<file path="config.mk">
export PLATFORM = ihp-sg13g2
export DESIGN_NAME = serial_add_ctrl
export DESIGN_NICKNAME = d
export VERILOG_FILES = /design/src/rtl/serial_add_ctrl.sv
export SDC_FILE = /design/constraint.sdc
export NUM_CORES = 1
export LEC_CHECK = 0
export BUFFER_PORTS_ARGS = -buffer_cell sg13g2_buf_2
export CAP_MARGIN = 10
export CORE_MARGIN = 20
export CORE_UTILIZATION = 37
export DETAILED_ROUTE_END_ITERATION = 12
export GPL_TIMING_DRIVEN = 0
export PLACE_DENSITY = 0.69
export SLEW_MARGIN = 40
export SYNTH_ARGS = -nofsm -noshare
export SYNTH_HDL_FRONTEND = slang
export SYNTH_SLANG_ARGS = --single-unit
</file>
<file path="constraint.sdc">
create_clock -name clk -period 1.05 [get_ports clk]
set_clock_uncertainty 0.05 [all_clocks]
set_input_delay 0.0525 -clock clk [delete_from_list [all_inputs] [get_ports clk]]
set_output_delay 0.0525 -clock clk [all_outputs]
set_load 0.005 [all_outputs]
</file>
<file path="src/rtl/serial_add_ctrl.sv">
// -----------------------------------------------------------------------------
// serial_add_ctrl
//   Bit-serial unsigned adder controller.  On an accepted start strobe it
//   captures two WIDTH-bit operands. It then feeds one LSB-first bit pair per
//   clock through a single-bit add cell, keeping the carry in a flop between
//   cycles. After WIDTH bit-steps it publishes the assembled sum and the final
//   carry-out together, and pulses done for one cycle.
//
//   Latency : start accepted at edge E0 -> result/cout/done update at E0+WIDTH.
//   Flow    : busy is high for WIDTH cycles. A start during that time is
//             ignored. A start in the done cycle is accepted, so the minimum
//             issue interval is WIDTH+1.
//
// Ports
//   clk     : clock, all state changes on the rising edge
//   rst     : synchronous active-high reset; wins over start and over an
//             in-flight add (an aborted add never pulses done)
//   start   : add request, sampled only while idle
//   a_in    : operand A, captured on the accepting edge
//   b_in    : operand B, captured on the accepting edge
//   busy    : serial add in progress
//   done    : one-cycle completion pulse
//   result  : WIDTH-bit sum, held between completions
//   cout    : carry-out of the MSB, held with result
// -----------------------------------------------------------------------------

// Single-bit full-add cell: sum and carry of two operand bits plus carry-in.
module serial_add_bit_cell (
  input  logic a_i,
  input  logic b_i,
  input  logic c_i,
  output logic s_o,
  output logic c_o
);

  logic half_sum;

  // Half-add of the operand bits, then fold in the carry.
  assign half_sum = a_i ^ b_i;
  assign s_o      = half_sum ^ c_i;
  assign c_o      = (a_i & b_i) | (c_i & half_sum);

endmodule

module serial_add_ctrl #(
  parameter int WIDTH = 8,
  parameter int CNT_W = $clog2(WIDTH) + 1
) (
  input  logic             clk,
  input  logic             rst,
  input  logic             start,
  input  logic [WIDTH-1:0] a_in,
  input  logic [WIDTH-1:0] b_in,
  output logic             busy,
  output logic             done,
  output logic [WIDTH-1:0] result,
  output logic             cout
);

  typedef enum logic {
    ST_IDLE  = 1'b0,
    ST_SHIFT = 1'b1
  } state_e;

  localparam logic [CNT_W-1:0] LAST_CNT = CNT_W'(WIDTH - 1);
  localparam logic [CNT_W-1:0] CNT_ONE  = CNT_W'(1);

  // ---------------------------------------------------------------------------
  // State
  // ---------------------------------------------------------------------------
  state_e           state_q;
  logic [WIDTH-1:0] a_q;        // operand A, shifted right one bit per step
  logic [WIDTH-1:0] b_q;        // operand B, shifted right one bit per step
  logic [WIDTH-1:0] sum_q;      // partial sum, new bits enter at the MSB
  logic             carry_q;    // carry between successive bit-steps
  logic [CNT_W-1:0] cnt_q;      // index of the bit being added this cycle
  logic             busy_q;
  logic             done_q;
  logic [WIDTH-1:0] result_q;
  logic             cout_q;

  // ---------------------------------------------------------------------------
  // Datapath: one bit-step per cycle
  // ---------------------------------------------------------------------------
  logic             bit_s;
  logic             carry_d;
  logic [WIDTH-1:0] sum_d;
  logic [WIDTH-1:0] a_d;
  logic [WIDTH-1:0] b_d;
  logic [CNT_W-1:0] cnt_d;
  logic             last_step;

  serial_add_bit_cell u_bit_cell (
    .a_i (a_q[0]),
    .b_i (b_q[0]),
    .c_i (carry_q),
    .s_o (bit_s),
    .c_o (carry_d)
  );

  always_comb begin
    // Sum bits arrive LSB first. Shifting them in at the top leaves
    // the complete word correctly aligned after exactly WIDTH steps.
    sum_d     = {bit_s, sum_q[WIDTH-1:1]};
    a_d       = a_q >> 1;
    b_d       = b_q >> 1;
    cnt_d     = cnt_q + CNT_ONE;
    last_step = (cnt_q == LAST_CNT);
  end

  // ---------------------------------------------------------------------------
  // Control FSM with registered outputs
  // ---------------------------------------------------------------------------
  always_ff @(posedge clk) begin
    if (rst) begin
      state_q  <= ST_IDLE;
      a_q      <= '0;
      b_q      <= '0;
      sum_q    <= '0;
      carry_q  <= 1'b0;
      cnt_q    <= '0;
      busy_q   <= 1'b0;
      done_q   <= 1'b0;
      result_q <= '0;
      cout_q   <= 1'b0;
    end else begin
      // done is a single-cycle pulse. It is re-raised only on a completion edge.
      done_q <= 1'b0;

      case (state_q)
        ST_IDLE: begin
          if (start) begin
            a_q     <= a_in;
            b_q     <= b_in;
            sum_q   <= '0;
            carry_q <= 1'b0;
            cnt_q   <= '0;
            busy_q  <= 1'b1;
            state_q <= ST_SHIFT;
          end
        end

        ST_SHIFT: begin
          // start, a_in and b_in are intentionally ignored here.
          a_q     <= a_d;
          b_q     <= b_d;
          sum_q   <= sum_d;
          carry_q <= carry_d;
          cnt_q   <= cnt_d;
          if (last_step) begin
            // Publish the whole word at once so result never shows a
            // partially assembled sum.
            result_q <= sum_d;
            cout_q   <= carry_d;
            done_q   <= 1'b1;
            busy_q   <= 1'b0;
            state_q  <= ST_IDLE;
          end
        end

        default: begin
          state_q <= ST_IDLE;
          busy_q  <= 1'b0;
        end
      endcase
    end
  end

  assign busy   = busy_q;
  assign done   = done_q;
  assign result = result_q;
  assign cout   = cout_q;

endmodule
</file>
# --- After elaboration in Yosys (flattened, before gate mapping) ---
# Cells that the tools add are included.
# W data, S select, Z words.
op_classes:
  add_sub_neg: 1
  n_eq_ne: 3
  n_mux: 17
  bitwise: 6
  n_reduce_logical: 3
op_table:
  columns: ["op", "n"]
  rows:
  - ["$pmux W8 S2", 3]
  - ["$mux W8", 3]
  - ["$pmux W4 S2", 1]
  - ["$mux W1", 6]
  - ["$pmux W1 S2", 3]
  - ["$add A4 B1 Y4 const B", 1]
  - ["$eq A4 B3 Y1 const B", 1]
  - ["$mux W4", 1]
  - ["$reduce_and A2 Y1", 2]
  - ["$and A1 B1 Y1", 2]
  - ["$ne A2 B1 Y1 const B", 1]
  - ["$ne A2 B2 Y1 const B", 1]
  - ["$reduce_or A2 Y1", 1]
  - ["$xor A1 B1 Y1", 2]
  - ["$not A1 Y1", 1]
  - ["$or A1 B1 Y1", 1]
word_totals:
  regBits: 41
  inputBits: 19
  output_inout_bits: 11

# --- Depth between registers and ports, before layout ---
# Gate-level depths: netlist of the first run.
depth:
  ltp_word: 4
  depth_mapped: 6
  mapped_depth_nobuf: 4

# --- By module ---
# A second synthesis of the first run with hierarchy kept.
unflattened:
  cells_unflattened: 201
  hier_area_um2: 3655.7
modules_own_cells:
  columns: ["mod", "instances", "cells_each", "area_per_inst_um2"]
  rows:
  - ["serial_add_ctrl", 1, 196, 3603.1]
  - ["serial_add_bit_cell", 1, 5, 52.6]

# --- Worst setup path after synthesis of the first run ---
# OpenSTA, ideal clock, no wires.
synth_path:
  kind: "register -> register"
  from: "register state_q"
  to: "register result_q[7] (netlist: result[7])"
  arrival_ps: 723
  t_required_ps: 872
  setup_slack_ps: 149
  path_stages_with_launch: 7
  path_buffers: 2
  cell_sequence: "dfrbpq_1 buf_8 and4_1 and2_1 nand2b_2 buf_4 o21ai_1"
synth_via:
  elab_chain_cells: 1
synth_rtl:
  columns: ["item", "line", "source"]
  rows:
  - ["start: declaration", "71", "state_e state_q;"]
  - ["start signal: assignment", "116", "state_q <= ST_IDLE;"]
  - ["start signal: assignment", "139", "state_q <= ST_SHIFT;"]
  - ["start signal: assignment", "157", "state_q <= ST_IDLE;"]
  - ["$reduce_and A2 Y1 (no source line)", null, null]
  - ["end signal: assignment", "153", "result_q <= sum_d;"]
  - ["end: declaration", "79", "logic [WIDTH-1:0] result_q;"]
# Every way passes these cells.
# A chain may end at the register's enable or synchronous reset.

# --- Worst setup path in the final report of the first run ---
layout_path:
  from: "register cnt_q[1]"
  to: "register result_q[5] (netlist: result[5])"
layout_via:
  elab_chain_cells: 2
layout_rtl:
  columns: ["item", "line", "source"]
  rows:
  - ["start: declaration", "76", "logic [CNT_W-1:0] cnt_q;"]
  - ["start signal: assignment", "149", "cnt_q <= cnt_d;"]
  - ["$eq A4 B3 Y1", "108", "last_step = (cnt_q == LAST_CNT);"]
  - ["$reduce_and A2 Y1 (no source line)", null, null]
# Every way passes these cells.

==> flow_summary.toml, run 1 <==
[placed_design]
dp_cells = 277
hpwl_um = 4600
io_buffers = 28
place_congestion = 0.480

[drt]
drcViolationCount = 0
wire_per_inst_um = 21.0
via_per_inst = 5.04
metal2Wirelength_um = 3610
routed-wl-metal4_um = 60
initialDrtViolationCount = 54
antenna_left = 0
vias = 1468
wl_metal3_um = 2430
wl_um = 6100
drtPass1Iterations = 4

[layout]
final_layout_size_suffix_gt1_share_pct = 18.2
area_growth_pct = 26.3
nNetsFinal = 312
final_util_pct = 49.8
n_antenna_cell = 0
nFillCells = 506
fin_cells = 291

[yosys]
yosysWarnings = 1
yosys.area.top_type = "dfrbpq_1"
yosys_register_bits = 40
syn_area_um2 = 3420
ys_seq_area_share_pct = 57.4
synth_top_area_share_pct = 57.4
synth_area_per_cell_um2 = 17.4
yosys-top-cells-area = "dfrbpq_1 57%, nand2_1 8.3%, a21oi_1 7.7%, mux2_1 7.4%, o21ai_1 3.2%"
synth.distinct_cells = 26
syn_inst = 196

[die]
taps = 0
initial_utilization_pct = 39.4
ios = 30
fp.dieW_um = 136
die_y_um = 136
die_area_um2 = 18500
row_count = 24
core_area_um2 = 8670

[outcome]
outcome = "finished, final reports clean"

[timing]
fin_crit_sh_pct = 96.4
rsz0062_at_grt = "yes"
whs_ns = 0.00259
min_period_ns = 1.01
drv_fanout = 0
worstMarginPinSlew_ns = 0.244
slew-limit-headroom_pct = 90.3
finalMaxSlewViolations = 0
setup_viol = 0
hold_viol = 0
max_freq_mhz = 988

[clocking]
htreeDepth = 3
cts_tree = "done"
root_buffer = "buf_4"
clock_sinks = 40
clkLatencyLatePin_ns = 0.23
cts-buffers-inserted = 9
cts_buffer_depth = 2
path_clk_slew_ns = 0.04

[critical_path]
cp-end-kind = "flip-flop"
path_class = "reg -> reg"
crit_fanout = 8
arrival_ns = 1.06
startpoint_type = "flip-flop"
worst_ep_required_time_ns = 1.10

[worst_hold_path]
hp-class = "in -> reg"

[global_route]
grt_max_degree = 9
grt.overflow.total = 0
antenna_found_initial = 0
grtUsageTotal_pct = 4.94
grt_pass1_vias = 1608
grt_pass1_wl_um = 9950

[power]
p_leak_nw = 292
total_power_mw = 3.00
peakVddDrop_mv = 9.92
power_density_nw_per_um2 = 696

[run]
maxCapViolations = 0
## final timing paths
| check | end | cells past startpoint | from | slack [ns] |
|---|---|---|---|---|
| worst max-delay path | result[5]$_SDFFE_PP0P_ | 5 | cnt_q[1]$_SDFFE_PP0P_ | 0.04 |
| worst min-delay path | result[4]$_SDFFE_PP0P_ | 4 | rst | 0.003 |
| worst max register to register | result[5]$_SDFFE_PP0P_ | 5 | cnt_q[1]$_SDFFE_PP0P_ | 0.04 |
| worst min register to register | busy$_SDFFE_PP0P_ | 2 | busy$_SDFFE_PP0P_ | 0.24 |
## metal layers
layer	GRT usage [%]	share of wire (%)	up-vias
Metal3	7.50	40	15
Metal1	-	-	836
Metal2	12.9	59	617
Metal5	0	0	-
Metal4	0	0.98	0
## synth_stat cells, drive strengths merged
| cell type | number |
|---|---|
| a21o | 1 |
| a21oi | 29 |
| a22oi | 1 |
| and2 | 2 |
| and4 | 1 |
| buf | 13 |
| dfrbpq | 40 |
| inv | 11 |
| mux2 | 14 |
| nand2 | 39 |
| nand2b | 1 |
| nand3 | 1 |
| nand3b | 1 |
| nand4 | 1 |
| nor2 | 11 |
| nor2b | 4 |
| nor3 | 9 |
| nor4 | 1 |
| o21ai | 12 |
| or2 | 1 |
| tiehi | 1 |
| xnor2 | 1 |
| xor2 | 1 |
## final cells by class
cell class	instances	area, um^2	share of cell area [%]
plain buffers	11	92.5	2.14
repair buffers	49	515	11.9
multi-input cells	131	1260	29.3
flip-flops and latches	40	1960	45.5
clock buffers	9	131	3.03
tie cells	40	290	6.73
inverters	11	59.9	1.39
## worst max-delay path, cell delays in order, from the launching register on
cell	delay [ns]
dfrbpq_1	0.25
and4_1	0.21
and2_1	0.12
nand2b_2	0.07
buf_8	0.10
o21ai_1	0.09
## power by group
group / total (mW) / switching [mW] / internal (mW)
Clock: 0.650 / 0.336 / 0.314
Combinational: 0.221 / 0.111 / 0.109
Sequential: 2.13 / 0.0198 / 2.11
Total: 3.00 / 0.467 / 2.54
## timing repair
item,4_1_cts,5_1_grt
pin swaps,3,4
setup buffers,3,2
hold buffers,2,0
gates resized for setup,14,5
setup endpoints to repair,36,23
hold endpoints to repair,2,0
## placed cells by master (no fill, tap or decap), types with 2 or more instances in the layout
cell type       n
nor2_1         11
dfrbpq_2        2
nand2_1        39
buf_1          18
buf_4          12
nor2b_1         4
o21ai_1        12
and2_1          2
a21oi_1        28
tiehi          40
dfrbpq_1       38
buf_2          34
inv_1          11
dlygate4sd3_1   2
buf_8           2
mux2_1         14
nor3_1          9
## flip-flops by register name, summed over array words and instances, names as in the netlist
name / flops
a_q: 8
cnt_q: 4
result: 8
b_q: 8
carry_q: 1
state_q: 1
cout: 1
done: 1
busy: 1
sum_q: 7
## stage by stage
stage                     setup slack, ns  cell area [um^2]  TNS (ns)
after floorplan                     0.149              3700         0
after global placement             0.0817              3950         0
after detailed placement           -0.284              4060     -5.47
after CTS                         0.00274              4290         0
after global routing              -0.0351              4320    -0.106
final                              0.0375              4320         0
## cells by family (layout without fill, tap and decap cells)
kind of cell,count (synthesis),after routing,share of synthesized area [%]
simple gates,72,72,17.0
compound gates,43,43,11.6
flops,40,40,57.4
buf+inv,24,80,5.58
mux,14,14,7.44
xor+xnor,2,2,0.850
other cells,1,40,0.212
Note: power is estimated with default switching activity, not from simulation.
==> run 2: changes to the inputs <==
--- a/config.mk
+++ b/config.mk
@@ -8,10 +8,10 @@
 export BUFFER_PORTS_ARGS = -buffer_cell sg13g2_buf_2
 export CAP_MARGIN = 10
 export CORE_MARGIN = 20
-export CORE_UTILIZATION = 37
+export CORE_UTILIZATION = 55
 export DETAILED_ROUTE_END_ITERATION = 12
 export GPL_TIMING_DRIVEN = 0
-export PLACE_DENSITY = 0.69
+export PLACE_DENSITY = 0.92
 export SLEW_MARGIN = 40
 export SYNTH_ARGS = -nofsm -noshare
 export SYNTH_HDL_FRONTEND = slang
==> run 2 against run 1 <==
Non-clock buffer count fell by 1. Count of clock-buffer cells in the layout did not move. Critical path depth did not move. Worst hold slack improved by 0.022 ns. Highest routed layer unchanged. Sequential power barely moved. Final cell count fell by 0.34%. Sequential cell count did not move.
==> flow_summary.toml, run 2 (synthesized netlist as in run 1, its figures left out) <==
[outcome]
outcome = "finished, final reports clean"

[drt]
wl_metal3_um = 2420
vias = 1555
drtPass1Iterations = 4
metal2Wirelength_um = 3650
antenna_left = 0
routed-wl-metal4_um = 357
drcViolationCount = 0
wl_um = 6430
wire_per_inst_um = 22.2
via_per_inst = 5.36
initialDrtViolationCount = 86

[critical_path]
cp-end-kind = "flip-flop"
cp_num_buf_inv = 1
crit_fanout = 8
r2r-end = "result[5]$_SDFFE_PP0P_"
worst_ep_required_time_ns = 1.09
setup.worst_path.start = "cnt_q[0]$_SDFFE_PP0P_"
cp.depth = 5
worstSetupEndpoint = "result[5]$_SDFFE_PP0P_"
r2r_slack_ns = 0.03
cp_top_family = "simple AND/OR/NAND/NOR gates"
path_cells = "and4_1 > and2_1 > nand2b_2 > buf_8 > o21ai_1"
crit_path_top_delay_cell = "dfrbpq_1"
reg2reg_depth = 5
worst_r2r_startpoint = "cnt_q[0]$_SDFFE_PP0P_"
max_stage_delay_ns = 0.25
startpoint_type = "flip-flop"
path_class = "reg -> reg"
arrival_ns = 1.06

[placed_design]
place_ws_ns = -0.283
hpwl_um = 4960
dp_cells = 277
io_buffers = 28
place_congestion = 0.476

[clocking]
clkLatencyLatePin_ns = 0.22
cts_buffer_depth = 2
path_clk_slew_ns = 0.04
cts-buffers-inserted = 9
cts_tree = "done"
root_buffer = "buf_4"
clock_sinks = 40
htreeDepth = 3

[run]
maxCapViolations = 0

[global_route]
grt.overflow.total = 0
grt_max_degree = 9
grt_pass1_vias = 1607
grt_pass1_wl_um = 10300
antenna_found_initial = 0
grtUsageTotal_pct = 6.76

[die]
die_area_um2 = 14100
taps = 0
core_area_um2 = 5910
ios = 30
fp.dieW_um = 119
die_y_um = 119
initial_utilization_pct = 57.8
row_count = 20

[power]
total_power_mw = 3.00
p_leak_nw = 124
power_density_nw_per_um2 = 695
peakVddDrop_mv = 4.27

[worst_hold_path]
hp-class = "in -> reg"
holdPathStages = 4

[layout]
nNetsFinal = 311
seqCellArea_um2 = 1960
n_antenna_cell = 0
multi_input_area_um2 = 1270
layout_commonest_cell = "tiehi"
final_layout_size_suffix_gt1_share_pct = 17.6
final_util_pct = 73.0
fin_cells = 290
final_cell_mix = "40 x tiehi, 39 x nand2_1, 39 x dfrbpq_1"
nFillCells = 266
area_growth_pct = 26.3

[timing]
min_period_ns = 1.02
max_freq_mhz = 979
rsz0062_at_grt = "yes"
slew-limit-headroom_pct = 89.4
drv_fanout = 0
worstMarginPinSlew_ns = 0.265
finalMaxSlewViolations = 0
fin_crit_sh_pct = 97.3
setup_viol = 0
hold_viol = 0
fin_ws_ns = 0.0284
whs_ns = 0.0245
==> run 2: worst min-delay path, cell delays in order <==
cell and delay, ns:
buf_2 0.08, a21oi_2 0.04, nand2_1 0.05, o21ai_1 0.04
==> run 2: worst min-delay path by stage <==
| stage | startpoint | endpoint | slack (ns) |
|---|---|---|---|
| 3_3_place_gp | a_in[7] | a_q[7]$_SDFFE_PP0P_ | 0.20 |
| 6_report | rst | result[4]$_SDFFE_PP0P_ | 0.02 |
| 5_1_grt | rst | result[4]$_SDFFE_PP0P_ | 0.005 |
| 4_1_cts | rst | a_q[2]$_SDFFE_PP0P_ | 0.01 |
| 3_5_place_dp | b_in[7] | b_q[7]$_SDFFE_PP0P_ | 0.21 |
| 2_1_floorplan | a_in[7] | a_q[7]$_SDFFE_PP0P_ | 0.13 |
==> run 2: final cells by class <==
class                           count  share of cell area [%]
Timing Repair Buffer               48                    11.9
Multi-Input combinational cell    131                    29.4
Tie cell                           40                    6.73
Sequential cell                    40                    45.4
Clock buffer                        9                    3.03
Buffer                             11                    2.14
Inverter                           11                    1.39
==> run 2: timing repair <==
item / CTS / global route
hold buffers: 2 / 0
pin swaps: 3 / 5
setup buffers: 4 / 1
hold endpoints to repair: 2 / 0
gates resized for setup: 15 / 4
setup endpoints to repair: 36 / 23
==> run 2: per-stage QoR <==
step                      setup TNS, ns  instance area [um^2]
after floorplan                       0                  3700
after global placement                0                  3950
final                                 0                  4320
after global routing             -0.139                  4320
after detailed placement          -5.36                  4060
after CTS                     -0.000135                  4310
==> run 2: routing by layer <==
layer   part of all wire (%)  global-route usage, %
Metal2                    57                   19.0
Metal3                    38                   8.87
Metal4                   5.6                  0.613
Metal5                     0                      0
==> run 2: report_power, final <==
part           switching [mW]  internal, mW
Combinational           0.117         0.111
Clock                   0.321         0.314
Sequential             0.0216          2.11
==> run 3: changes to the inputs <==
--- a/config.mk
+++ b/config.mk
@@ -11,6 +11,8 @@
 export CORE_UTILIZATION = 55
 export DETAILED_ROUTE_END_ITERATION = 12
 export GPL_TIMING_DRIVEN = 0
+export HOLD_SLACK_MARGIN = 0.15
+export MAX_ROUTING_LAYER = Metal4
 export PLACE_DENSITY = 0.92
 export SLEW_MARGIN = 40
 export SYNTH_ARGS = -nofsm -noshare
==> run 3 against run 2 <==
Worst hold slack better by 0.21 ns. Combinational power is 36% higher. Fmax is 1.6% lower. Sequential cell count stayed put. Sequential power hardly changed. Die area stayed put. Setup slack worse by 0.016 ns. Critical endpoint unchanged.
==> flow_summary.toml, run 3 (synthesized netlist as in run 1, its figures left out) <==
[drt]
via_per_inst = 6.24
drcViolationCount = 0
initialDrtViolationCount = 232
drtPass1Iterations = 4
wl_um = 9060
antenna_left = 0
wire_per_inst_um = 28.8
vias = 1960

[layout]
layout_commonest_cell = "tiehi"
seqCellArea_um2 = 1960
nFillCells = 219
n_antenna_cell = 0
nNetsFinal = 335
final_layout_size_suffix_gt1_share_pct = 18.8
finish.instance_area_um2 = 4730
final_cell_mix = "40 x tiehi, 39 x nand2_1, 38 x dfrbpq_1"
area_growth_pct = 38.4
multi_input_area_um2 = 1290

[critical_path]
path_class = "reg -> reg"
worst_ep_required_time_ns = 1.09
worst_r2r_startpoint = "cnt_q[1]$_SDFFE_PP0P_"
startpoint_type = "flip-flop"
crit_fanout = 8
cp-end-kind = "flip-flop"
arrival_ns = 1.08
setup.worst_path.start = "cnt_q[1]$_SDFFE_PP0P_"

[timing]
worstMarginPinSlew_ns = 0.228
min_period_ns = 1.04
rsz0062_at_grt = "yes"
hold_viol = 0
finalMaxSlewViolations = 0
setup_viol = 0
max_freq_mhz = 963
slew-limit-headroom_pct = 90.9
whs_ns = 0.237
fin_crit_sh_pct = 98.9
fin_ws_ns = 0.0120
drv_fanout = 0

[global_route]
grt.overflow.total = 0
grt_use_metal2_pct = 26.0
gr-usage-metal3_pct = 10.8
grt_pass1_vias = 1863
top_usage_layer = "Metal2"
metal4_usage_pct = 1.06
grtUsageTotal_pct = 12.4
grt_pass1_wl_um = 13400
grt_max_degree = 9
antenna_found_initial = 0

[placed_design]
place_area_um2 = 4060
io_buffers = 28
hpwl_um = 4960
place_ws_ns = -0.283
place_congestion = 0.588

[power]
total_power_mw = 3.14
peakVddDrop_mv = 4.68
p_leak_nw = 112
power_density_nw_per_um2 = 665

[clocking]
clock_sinks = 40
path_clk_slew_ns = 0.04
cts_buffer_depth = 2
root_buffer = "buf_4"
cts-buffers-inserted = 9
clkLatencyLatePin_ns = 0.23
htreeDepth = 3
cts_tree = "done"

[die]
die_area_um2 = 14100
ios = 30
row_count = 20
die_y_um = 119
initial_utilization_pct = 57.8
taps = 0
fp.dieW_um = 119
core_area_um2 = 5910

[run]
maxCapViolations = 0

[outcome]
outcome = "finished, final reports clean"

[worst_hold_path]
hold_start = "result[0]$_SDFFE_PP0P_"
hp-class = "reg -> reg"
## run 3: layer usage
metal / part of all wire [%] / wire length, um
Metal5: 0 / 0
Metal4: 13 / 1150
Metal3: 36 / 3220
Metal2: 52 / 4690
## run 3: final cells by class
class                           count  share of cell area, %
Buffer                             10                   1.80
Tie cell                           40                   6.14
Clock buffer                        9                   2.76
Multi-Input combinational cell    131                   27.3
Timing Repair Buffer               73                   19.2
Sequential cell                    40                   41.5
Inverter                           11                   1.27
## run 3: path summary, 6_finish.rpt
| kind | endpoint | slack (ns) | depth (start not counted) |
|---|---|---|---|
| max | result[5]$_SDFFE_PP0P_ | 0.01 | 5 |
| min | result[0]$_SDFFE_PP0P_ | 0.24 | 2 |
| max reg2reg | result[5]$_SDFFE_PP0P_ | 0.01 | 5 |
| min reg2reg | result[0]$_SDFFE_PP0P_ | 0.24 | 2 |
## run 3: stage by stage
step / utilization, % / setup TNS [ns] / instances
floorplan: - / 0 / 235
CTS: 78.4 / -0.000135 / 311
finish: 79.9 / 0 / 314
detailed placement: 68.6 / -5.36 / 277
global route: 79.9 / -0.189 / 314
global placement: 66.8 / 0 / 263
## run 3: worst max-delay path, cell delays in order, from the launching register on
cell,delay [ns]
dfrbpq_1,0.26
and4_1,0.19
and2_1,0.12
nand2b_2,0.08
buf_8,0.10
o21ai_1,0.09
## run 3: report_power, final
group / internal [mW] / switching, mW
Clock: 0.315 / 0.380
Combinational: 0.163 / 0.147
Sequential: 2.11 / 0.0262
## run 3: repair_timing
item                                   4_1_cts  5_1_grt
resized for setup                           15       17
endpoints found under the hold margin       26        0
hold buffers                                22        0
setup buffers                                4        7
pin swaps                                    3        6
setup endpoints to repair                   36       26
